--- src/rtl/counter_param.sv ---
`default_nettype none
// ============================================================================
// Module      : counter_param
// Description : Parameterised up/down counter with prescaler, wrap/saturate
//               modes, terminal-count pulse and sticky boundary flag.
// Revision    : 1.0 - initial release
// ============================================================================
module counter_param #(
    parameter int              WIDTH    = 4,
    parameter longint unsigned MAX_VAL  = (64'd1 << WIDTH) - 64'd1,
    parameter int              PRESCALE = 1
) (
    input  logic             clk,
    input  logic             reset,
    input  logic             count_en,
    input  logic             up_dn,
    input  logic             sat_mode,
    input  logic             clear,
    input  logic             load,
    input  logic [WIDTH-1:0] load_val,
    output logic [WIDTH-1:0] q_out,
    output logic             tc,
    output logic             ovf
);

    localparam int             c_pw         = (PRESCALE > 1) ? $clog2(PRESCALE) : 1;
    localparam logic [WIDTH-1:0] c_max      = WIDTH'(MAX_VAL);
    localparam logic [c_pw-1:0]  c_pre_last = c_pw'(PRESCALE - 1);

    generate
        if (WIDTH < 2 || WIDTH > 32) begin : g_bad_width
            $error("counter_param: WIDTH out of range 2..32");
        end
        if (MAX_VAL < 1 || MAX_VAL > ((64'd1 << WIDTH) - 64'd1)) begin : g_bad_max
            $error("counter_param: MAX_VAL out of range 1..2**WIDTH-1");
        end
        if (PRESCALE < 1 || PRESCALE > 256) begin : g_bad_prescale
            $error("counter_param: PRESCALE out of range 1..256");
        end
    endgenerate

    logic [c_pw-1:0] r_pre;
    logic            w_step;
    logic            w_at_bound;

    assign w_step     = count_en && (r_pre == c_pre_last);
    assign w_at_bound = up_dn ? (q_out == c_max) : (q_out == '0);

    always_ff @(posedge clk or posedge reset) begin
        if (reset) begin
            q_out <= '0;
            r_pre <= '0;
            tc    <= 1'b0;
            ovf   <= 1'b0;
        end else if (clear) begin
            q_out <= '0;
            r_pre <= '0;
            tc    <= 1'b0;
            ovf   <= 1'b0;
        end else if (load) begin
            q_out <= (load_val > c_max) ? c_max : load_val;
            r_pre <= '0;
            tc    <= 1'b0;
        end else begin
            tc <= 1'b0;
            if (count_en) begin
                r_pre <= w_step ? '0 : r_pre + 1'b1;
            end
            if (w_step) begin
                if (w_at_bound) begin
                    // Boundary hit: flag it, then either hold or jump to the opposite end.
                    tc  <= 1'b1;
                    ovf <= 1'b1;
                    if (!sat_mode) begin
                        q_out <= up_dn ? '0 : c_max;
                    end
                end else begin
                    q_out <= up_dn ? q_out + 1'b1 : q_out - 1'b1;
                end
            end
        end
    end

endmodule
`default_nettype wire

--- config.mk ---
export PLATFORM = asap7
export DESIGN_NAME = counter_param
export DESIGN_NICKNAME = d
export VERILOG_FILES = /design/src/rtl/counter_param.sv
export SDC_FILE = /design/constraint.sdc
export NUM_CORES = 1
export LEC_CHECK = 0
export BUFFER_PORTS_ARGS = -buffer_cell BUFx2_ASAP7_75t_R
export CAP_MARGIN = 20
export CORE_UTILIZATION = 45
export CORNER = WC
export CTS_CLUSTER_DIAMETER = 8
export CTS_CLUSTER_SIZE = 40
export DETAILED_ROUTE_END_ITERATION = 6
export HOLD_SLACK_MARGIN = 3.0
export PLACE_DENSITY = 0.76
export REMOVE_ABC_BUFFERS = 1
export SLEW_MARGIN = 20
export SYNTH_ARGS = -nofsm -noshare
export SYNTH_HDL_FRONTEND = slang
export SYNTH_SLANG_ARGS = --single-unit
--- constraint.sdc ---
# times in ps, capacitances in fF
create_clock -name clk -period 535 [get_ports clk]
set_input_delay 26.75 -clock clk [delete_from_list [all_inputs] [get_ports clk]]
set_output_delay 26.75 -clock clk [all_outputs]
set_load 2 [all_outputs]
# Word-level counts from Yosys, hierarchy flattened
# Index checks and enable logic that the tools add are counted.
# op_classes
n_addsub	3
mul	0
n_div	0
n_lt_le_gt_ge	0
eq_ne	3
shifts	0
mux	20
bitwise_logic	1
reduce_logical	8
# ops
cell	count
two-way mux 4 bit	7
two-way mux 1 bit	13
nonzero test 3 bit	2
adder 4 x 1 -> 4 bit (second input constant)	1
== test 4 bit (second input constant)	1
logical NOT 4 bit	1
!= test 4 bit (second input constant)	1
nonzero test 2 bit	2
subtractor 4 x 1 -> 4 bit (second input constant)	1
AND reduction 3 bit	1
!= test 2 bit (second input constant)	1
AND reduction 2 bit	1
adder 1 bit (second input constant)	1
logical AND 1 bit	1
inverter 1 bit	1
# totals
regBits	7
latch_bits	0
mem_bits_rw	0
mem_bits_ro	0
input_bits	11
output_inout_bits	6
word_cells	39
n_memories	0

# Logic depth before layout (Yosys ltp)
# Gate-level depths: netlist of the first run.
# depth
depth_word	6
ltp_mapped	7
mapped_depth_nobuf	6

# Worst setup path after synthesis of the first run
# OpenSTA, ideal clock, no wires.
# synth_timing
path_kind	register to register
start	reg q_out[0]
end	reg q_out[2]
t_arrival_ps	375.9
required_time_ps	501.7
path_slack_ps	125.8
path_stages_with_launch	8
n_path_buf	1
synth_period_minus_slack_ps	409.2
path_cell_list	DFFASRHQNx1 -> INVx1 -> FAx1 -> XOR2x2 -> AND3x1 -> AO21x1 -> AO32x1 -> BUFx2
# synth_between
elab_chain_len	6
# synth_rtl
element	line_no	text
start, declared	21	output logic [WIDTH-1:0] q_out,
start signal, assigned	61	q_out <= (load_val > c_max) ? c_max : load_val;
start signal, assigned	75	q_out <= up_dn ? '0 : c_max;
start signal, assigned	78	q_out <= up_dn ? q_out + 1'b1 : q_out - 1'b1;
subtractor 4 x 1 -> 4 bit (tied with other cells)	78	
two-way mux 4 bit / two-way mux 1 bit (equally long branches)	78, 47	
two-way mux 4 bit	70	if (w_at_bound) begin
two-way mux 4 bit	69	if (w_step) begin
two-way mux 4 bit	60	end else if (load) begin
two-way mux 4 bit	55	end else if (clear) begin
# Several ways; a longest one is shown, not always the timed one. The select of a mux whose other input is x is not followed.
# A chain may end at the register's enable or synchronous reset.

# Worst setup path in the final report of the first run
# layout_timing
start	reg q_out[0]
end	reg q_out[0]
# The elaborated chain is that of the path after synthesis.

==> results.toml, run 1 <==
[cts]
tritoncts = "done"
cts_post_setup_buffers_inserted = 0
cts_root_buf = "BUFx2"
clk_latency_ps = 54
cts_buffers = 3
cts.clk_slew.worst_paths_ps = 23
clk_path_buf_depth = 2
cts.sinks = 7
htree_levels = 1
post_cts_resized = 0

[logic_synthesis]
yosys_warnings = 1
ys_seq_area_frac = 0.3684
synth.top_cell.area_share = 0.3684
yosysTopAreaCell = "DFFASRHQNx1"
synth_cells = 57
ys_seq_elements = 7
syn_area_per_cell_um2 = 0.1264
netlist_area_um2 = 7.203
synth.area.top_cells = "DFFASRHQNx1, INVx1, OAI21x1"
synth_cell_types = 21

[setup_path]
cp.required_ps = 583
critPathKind = "reg2reg"
start_kind = "flop"
crit_arrival_ps = 439
reg2reg_setup_slack_ps = 144
crit_fanout = 8
r2r_end = "q_out[0]"
r2r-start = "q_out[0]"
r2r_cells = 5
end_kind = "flop"

[pwr]
total_power_mw = 0.03216
p_clk_frac = 0.316
pwr_density_cell_nw_per_um2 = 3378
leakagePower_nw = 86.20
comb_power_share = 0.367
power_frac_seq = 0.317
power_switching_mw = 0.01114
internal-power_mw = 0.02094
ir_worst_vdd_v = 0.0009399
p_sw_frac = 0.3463

[die]
fp.dieArea_um2 = 36.00
start_util = 0.4834
core-area_um2 = 14.90
die_h_um = 6
rows = 14
io-pin-count = 17
die_w_um = 6

[sta]
post-route-period-util = 0.7311
worst_slew_pin_slew_ps = 91.35
relSlewSlack = 0.7145
fin_skew_ps = 2.783
setup_viol = 0
tns_ps = 0
slew_viol_final = 0
max_freq_mhz = 2556
rsz0062_at_grt = "no"
hold_viol_final = 0
fin_crit_ps = 391.2

[drt]
drtPass1Iterations = 3
drt_iter0_drc = 11
via_per_inst = 5.202
route.detailed.drc = 0
wl_per_cell_um = 1.211
drt_wl_total_um = 132
vias = 567
detail-route-antenna-nets = 0

[place]
io_buffer_count = 16
placed_area_um2 = 9.083
dp_cells = 103
dpl.hpwl_um = 115.1
globalplace.congestion = 0.5066

[global_route]
grt_first_pass_wirelength_um = 220
globalRouteOverflowTotal = 0
grt_start_max_net_pins = 9
grtUsageTotal = 0.04916
grt_pass1_vias = 553

[finish]
drive_gt1_frac = 0.3827
layout.nets = 94
seq_area_um2 = 2.654
multi_input_area_um2 = 3.616
layout.cells.non_filler = 109
diodes = 0
nFillCells = 107
area_growth_pct = 32.18
finalInstanceArea_um2 = 9.521

[status]
outcome = "completed"

[hold_path]
hp-class = "in2async"

[run]
max_cap_violations = 0
-- cell families after synthesis --
| family | count (synthesis) | synth area share |
|---|---|---|
| AOI/OAI and AO/OA | 12 | 0.2045 |
| xor gates and xnor gates | 1 | 0.02227 |
| adders and majority gates | 1 | 0.02834 |
| buffers and inverters | 16 | 0.1235 |
| DFF | 7 | 0.3684 |
| other | 1 | 0.006073 |
| and+or+nand+nor | 19 | 0.2470 |
-- stage by stage --
stage / util / hold WS [ps] / setup WS, ps
finish: 0.6389 / 15.18 / 143.8
global route: 0.6389 / 14.82 / 132.2
CTS: 0.6389 / 15.32 / 144.5
detailed placement: 0.6096 / 54.22 / 146.4
global placement: 0.6096 / 54.64 / 150.5
floorplan: - / 21.26 / 149.3
-- what timing repair did --
action / in CTS / in global routing
endpoints found under the hold margin: 8 / 0
setup endpoints to repair: 0 / 0
hold buffers: 2 / 0
-- cell usage after synthesis --
cell type	number
OA221x2	1
DFFASRHQNx1	7
BUFx2	3
OR4x1	2
AO21x1	1
AO22x1	1
OR3x1	4
NOR2x1	2
TIEHIx1	1
OAI21x1	4
BUFx6f	1
OR2x2	2
OA21x2	2
NAND2x1	2
FAx1	1
INVx1	12
AND3x1	4
XOR2x2	1
OR2x6	1
AO32x1	3
AND2x2	2
-- layer usage --
layer | share of wire | global-route usage | wire, um
M5 | 0.053 | 0.01861 | 7
M6 | 0 | 0 | 0
M7 | 0 | 0 | 0
M4 | 0.083 | 0.02895 | 11
M2 | 0.36 | 0.09012 | 47
M3 | 0.50 | 0.1024 | 66
-- power by group through the flow --
stage               Combinational [mW]  Sequential (mW)  Clock (mW)
CTS                             0.0118           0.0102      0.0102
finish                          0.0118           0.0102      0.0102
detailed placement              0.0116           0.0104           0
floorplan                      0.00847           0.0102           0
global route                    0.0123           0.0103      0.0106
global placement                0.0115           0.0104           0
-- sequential cells by signal (all words and copies together), names as in the netlist --
name	flops
tc	1
r_pre	1
ovf	1
q_out	4
-- cell usage in the layout (no fill, tap or decap), drive strengths merged, types with 2 or more instances in the layout --
cell / Yosys / routed
DFFASRHQN: 7 / 7
INV: 12 / 12
NOR2: 2 / 2
AND3: 4 / 4
NAND2: 2 / 2
OA21: 2 / 2
TIEHI: 1 / 7
OAI21: 4 / 4
AO32: 3 / 3
AND2: 2 / 2
OR2: 3 / 3
OR3: 4 / 4
OR4: 2 / 2
BUF: 4 / 22
-- worst max-delay path by stage --
stage / startpoint / endpoint / slack [ps] / depth (start not counted)
global route: q_out[0] / q_out[3] / 132 / 5
finish: q_out[0] / q_out[0] / 144 / 5
global placement: q_out[0] / q_out[0] / 150 / 5
detailed placement: q_out[0] / q_out[0] / 146 / 5
floorplan: q_out[0] / q_out[2] / 149 / 6
CTS: q_out[0] / q_out[0] / 145 / 5
-- final cells by class --
type                            count  share of cell area
Multi-Input combinational cell     33              0.3798
Sequential cell                     7              0.2787
Timing Repair Buffer               18              0.1378
Tap cell                           28             0.08576
Inverter                           12             0.05513
Tie cell                            7             0.03216
Clock buffer                        4             0.03063
-- worst max-delay path, cell delays in order, from the launching register on --
cell and delay [ps]:
DFFASRHQNx1 103, INVx1 40, OR4x1 77, OA221x2 82, AND3x1 36, OR3x1 45
(Power assumes the default switching activity.)
==> run 2: changes to the inputs <==
==> constraint.sdc (replaced) <==
# times in ps, capacitances in fF
create_clock -name clk -period 390 [get_ports clk]
set_input_delay 19.5 -clock clk [delete_from_list [all_inputs] [get_ports clk]]
set_output_delay 19.5 -clock clk [all_outputs]
set_load 2 [all_outputs]
==> results.toml, run 2 (synthesis results as in run 1) <==
[cts]
cts_root_buf = "BUFx2"
tritoncts = "done"
post_cts_resized = 0
cts_buffers = 3
cts.sinks = 7
cts.clk_slew.worst_paths_ps = 24
clk_path_buf_depth = 2
clk_latency_ps = 54
htree_levels = 1

[setup_path]
crit_fanout = 8
cp.required_ps = 439
critPathKind = "reg2reg"
reg2reg_setup_slack_ps = 14
start_kind = "flop"
crit_arrival_ps = 425
end_kind = "flop"

[place]
post-place-ws_ps = 16.69
globalplace.congestion = 0.5107
placed_area_um2 = 9.156
io_buffer_count = 16
dpl.hpwl_um = 111.1

[sta]
hold_viol_final = 0
fin_hold_ws_ps = 7.318
setup_viol = 0
fin_skew_ps = 2.921
worst_slack_ps = 14.29
worst_slew_pin_slew_ps = 94.01
slew_viol_final = 0
post-route-period-util = 0.9634
rsz0062_at_grt = "no"
fin_crit_ps = 375.7
max_freq_mhz = 2662
relSlewSlack = 0.7062
tns_ps = 0

[drt]
wl_per_cell_um = 1.218
drtPass1Iterations = 2
wl_m4_um = 16
via_per_inst = 5.200
drt_iter0_drc = 5
detail-route-antenna-nets = 0
route.detailed.drc = 0
vias = 572
drt_wl_total_um = 134
wl_m2_um = 47
wl_m3_um = 61

[finish]
final_cell_mix = "BUFx2, INVx1, DFFASRHQNx1, TIEHIx1"
drive_gt1_frac = 0.3902
regMostFlops = "q_out"
diodes = 0
layout.nets = 95
layout.cells.most_common = "BUFx2"
largest_reg_flops = 4
finalInstanceArea_um2 = 9.594
area_growth_pct = 33.19

[pwr]
internal-power_mw = 0.02893
p_clk_frac = 0.321
leakagePower_nw = 87.17
p_sw_frac = 0.3522
comb_power_share = 0.370
total_power_mw = 0.04479
pwr_density_cell_nw_per_um2 = 4669
power_switching_mw = 0.01578
ir_worst_vdd_v = 0.001458
power_frac_seq = 0.309

[global_route]
globalRouteOverflowTotal = 0
grt_pass1_vias = 597
grtUsageTotal = 0.05106
grt_first_pass_wirelength_um = 228
grt_start_max_net_pins = 9

[die]
start_util = 0.4834
die_w_um = 6
die_h_um = 6
fp.dieArea_um2 = 36.00
rows = 14
core-area_um2 = 14.90
io-pin-count = 17

[run]
max_cap_violations = 0

[hold_path]
hp-class = "in2reg"

[status]
outcome = "completed"
run 2: worst max-delay path, stage by stage (launching register included):
cell and delay, ps:
DFFASRHQNx1 94, INVx1 36, OR4x1 76, OA221x2 83, AND3x1 36, OR3x1 45
run 2: final timing paths:
kind                            end  cells after the start  startpoint
setup / recovery           q_out[0]                      5    q_out[0]
hold / removal             q_out[1]                      3       clear
setup reg to reg           q_out[0]                      5    q_out[0]
hold reg to reg               r_pre                      2       r_pre
max in group asynchronous  q_out[3]                      3       reset
min in group asynchronous     r_pre                      3       reset
run 2: per-stage QoR:
| step | std cells | util |
|---|---|---|
| after floorplan | 59 | - |
| after global placement | 104 | 0.6145 |
| after detailed placement | 104 | 0.6145 |
| after CTS | 110 | 0.6438 |
| after global routing | 110 | 0.6438 |
| final | 110 | 0.6438 |
run 2: what timing repair did:
action                    in CTS  in global routing
hold endpoints to repair       8                  0
setup buffers                  0                  0
hold buffers                   2                  0
run 2: final cells by class:
class                   instances  area [um2]
clock buffers                   4      0.2916
fillers                        91       5.307
inverters                      12      0.5249
multi-input cells              33       3.616
flip-flops and latches          7       2.654
well taps                      28      0.8165
tie cells                       7      0.3062
repair buffers                 19       1.385
run 2: power groups by stage:
stage	clock, mW	combinational (mW)	sequential [mW]
after global routing	0.0151	0.0174	0.0139
final	0.0144	0.0166	0.0139
after floorplan	0	0.0116	0.0140
after detailed placement	0	0.0163	0.0141
after global placement	0	0.0162	0.0141
after CTS	0.0142	0.0166	0.0139
run 2: per-layer routing:
metal	vias up	global-route usage	part of all wire
M6	0	0	0
M5	0	0.02109	0.067
M7	-	0	0
M2	295	0.09783	0.35
M4	11	0.03136	0.12
M1	227	-	-
M3	39	0.1005	0.46
==> run 3: changes to the inputs <==
--- a/config.mk
+++ b/config.mk
@@ -5,6 +5,7 @@
 export SDC_FILE = /design/constraint.sdc
 export NUM_CORES = 1
 export LEC_CHECK = 0
+export ABC_AREA = 1
 export BUFFER_PORTS_ARGS = -buffer_cell BUFx2_ASAP7_75t_R
 export CAP_MARGIN = 20
 export CORE_UTILIZATION = 45
@@ -13,7 +14,7 @@
 export CTS_CLUSTER_SIZE = 40
 export DETAILED_ROUTE_END_ITERATION = 6
 export HOLD_SLACK_MARGIN = 3.0
-export PLACE_DENSITY = 0.76
+export PLACE_DENSITY = 0.74
 export REMOVE_ABC_BUFFERS = 1
 export SLEW_MARGIN = 20
 export SYNTH_ARGS = -nofsm -noshare
==> results.toml, run 3 <==
[finish]
regMostFlops = "q_out"
area_growth_pct = 28.43
diodes = 0
nFillCells = 108
largest_reg_flops = 4
layout.nets = 110
layout.cells.most_common = "BUFx2"
final_cell_mix = "BUFx2, NAND2x1, INVx1"
fin_util = 0.6065
drive_gt1_frac = 0.3711

[cts]
cts_root_buf = "BUFx2"
htree_levels = 1
tritoncts = "done"
cts_buffers = 3
cts.sinks = 7
clk_path_buf_depth = 2
clk_latency_ps = 54
cts.clk_slew.worst_paths_ps = 24

[die]
die_h_um = 6.452
core-area_um2 = 18.90
io-pin-count = 17
die_w_um = 6.452
start_util = 0.4722
fp.dieArea_um2 = 41.63
rows = 16

[drt]
drt_wl_total_um = 147
wl_per_cell_um = 1.140
vias = 634
via_per_inst = 4.915
route.detailed.drc = 0
drtPass1Iterations = 3
drt_iter0_drc = 12
detail-route-antenna-nets = 0

[logic_synthesis]
yosysTopAreaCell = "DFFASRHQNx1"
ys_top_cells_by_count = "INVx1, NAND2x1, OAI21x1"
synth.top_cell.area_share = 0.2974
synth_cells = 70
synth_cell_types = 21
ys.flop_type = "DFFASRHQNx1"
synth.area.top_cells = "DFFASRHQNx1, OAI21x1, NAND2x1"
ys_seq_area_frac = 0.2974
yosys_warnings = 1
async_reset_ff_frac = 1.000
ys_seq_elements = 7
netlist_area_um2 = 8.923
syn_area_per_cell_um2 = 0.1275

[place]
globalplace.congestion = 0.4789
io_buffer_count = 16
dpl.hpwl_um = 123.9

[status]
outcome = "completed"

[pwr]
ir_worst_vdd_v = 0.001219
pwr_density_cell_nw_per_um2 = 4475
leakagePower_nw = 105.8

[sta]
rsz0062_at_grt = "no"
tns_ps = 0
slew_viol_final = 0
worst_slew_pin_slew_ps = 94.61
setup_viol = 0
max_freq_mhz = 2823
hold_viol_final = 0
post-route-period-util = 0.9081
relSlewSlack = 0.7044
fin_skew_ps = 2.801
fin_crit_ps = 354.2

[setup_path]
start_kind = "flop"
r2r_end = "q_out[3]"
crit_arrival_ps = 378
r2r_cells = 7
reg2reg_setup_slack_ps = 36
end_kind = "flop"
r2r-start = "q_out[2]"
crit_fanout = 4
critPathKind = "reg2reg"
cp.required_ps = 414

[global_route]
grt_start_max_net_pins = 8
grt_first_pass_wirelength_um = 251
grt_pass1_vias = 646
globalRouteOverflowTotal = 0
grtUsageTotal = 0.04780

[hold_path]
hp-class = "in2reg"
holdPathEnd = "q_out[2]"
hold_depth = 3
hold_path.startpoint = "load"

[run]
max_cap_violations = 0
## run 3: cell count changes in the layout (fill, tap and decap cells not counted), moves of 4 or more
cell	delta
NOR2x1	+5
NAND2x1	+8
AND3x1	-4
OAI21x1	+5
AOI21x1	+4
OR3x1	-4
## run 3: worst max-delay path by stage
stage	start	endpoint	slack, ps
after floorplan	q_out[0]	q_out[2]	54
after global placement	q_out[2]	q_out[3]	35
after detailed placement	q_out[2]	q_out[3]	35
after CTS	q_out[2]	q_out[3]	35
after global routing	q_out[2]	q_out[1]	21
final	q_out[2]	q_out[3]	36
## run 3: layout make-up
class | instances | area, um2 | area share
Clock buffer | 4 | 0.2916 | 0.02545
Inverter | 14 | 0.8165 | 0.07125
Multi-Input combinational cell | 47 | 5.147 | 0.4491
Sequential cell | 7 | 2.654 | 0.2316
Tap cell | 32 | 0.9331 | 0.08142
Tie cell | 7 | 0.3062 | 0.02672
Timing Repair Buffer | 18 | 1.312 | 0.1145
## run 3: where the power goes
group | switching [mW] | internal, mW | total [mW] | leakage [nW]
Clock | 0.00639 | 0.00803 | 0.0144 | 3.77
Combinational | 0.0123 | 0.00982 | 0.0222 | 87.9
Sequential | 0.00192 | 0.0128 | 0.0147 | 14.1
Total | 0.0206 | 0.0306 | 0.0513 | 106
## run 3: what timing repair did
action	CTS	global route
setup buffers	0	0
hold buffers	2	0
gates resized for setup	0	0
hold endpoints to repair	8	0
## run 3: cell families after synthesis
group	share of synthesized area
AND/OR/NAND/NOR	0.2908
buffers and inverters	0.1209
flip-flops	0.2974
XOR/XNOR	0.05392
adder cells (fa/ha/maj)	0.02288
AO/OA/AOI/OAI	0.2092
other	0.004902
## run 3: layer usage
layer,global-route usage,routed length (um)
M5,0.02484,9
M3,0.09188,71
M7,0,0
M2,0.09580,54
M6,0,0
M4,0.02323,11
## run 3: through the flow
step	hold WS, ps	area (um2)	total power [mW]	worst slack [ps]	instances
floorplan	14.01	8.923	0.03174	53.85	75
global placement	44.71	11.02	0.03691	34.50	123
detailed placement	45.28	11.02	0.03692	35.06	123
CTS	6.122	11.46	0.05137	34.89	129
global route	4.738	11.46	0.05319	21.35	129
finish	6.118	11.46	0.05128	35.82	129
## run 3: critical path: stages (launching register included)
cell and delay (ps):
DFFASRHQNx1 124, NAND2x1 48, NOR2x1 29, NAND2x1 22, NAND2x1 23, AOI21x1 23, OAI21x1 28, OAI21x1 25
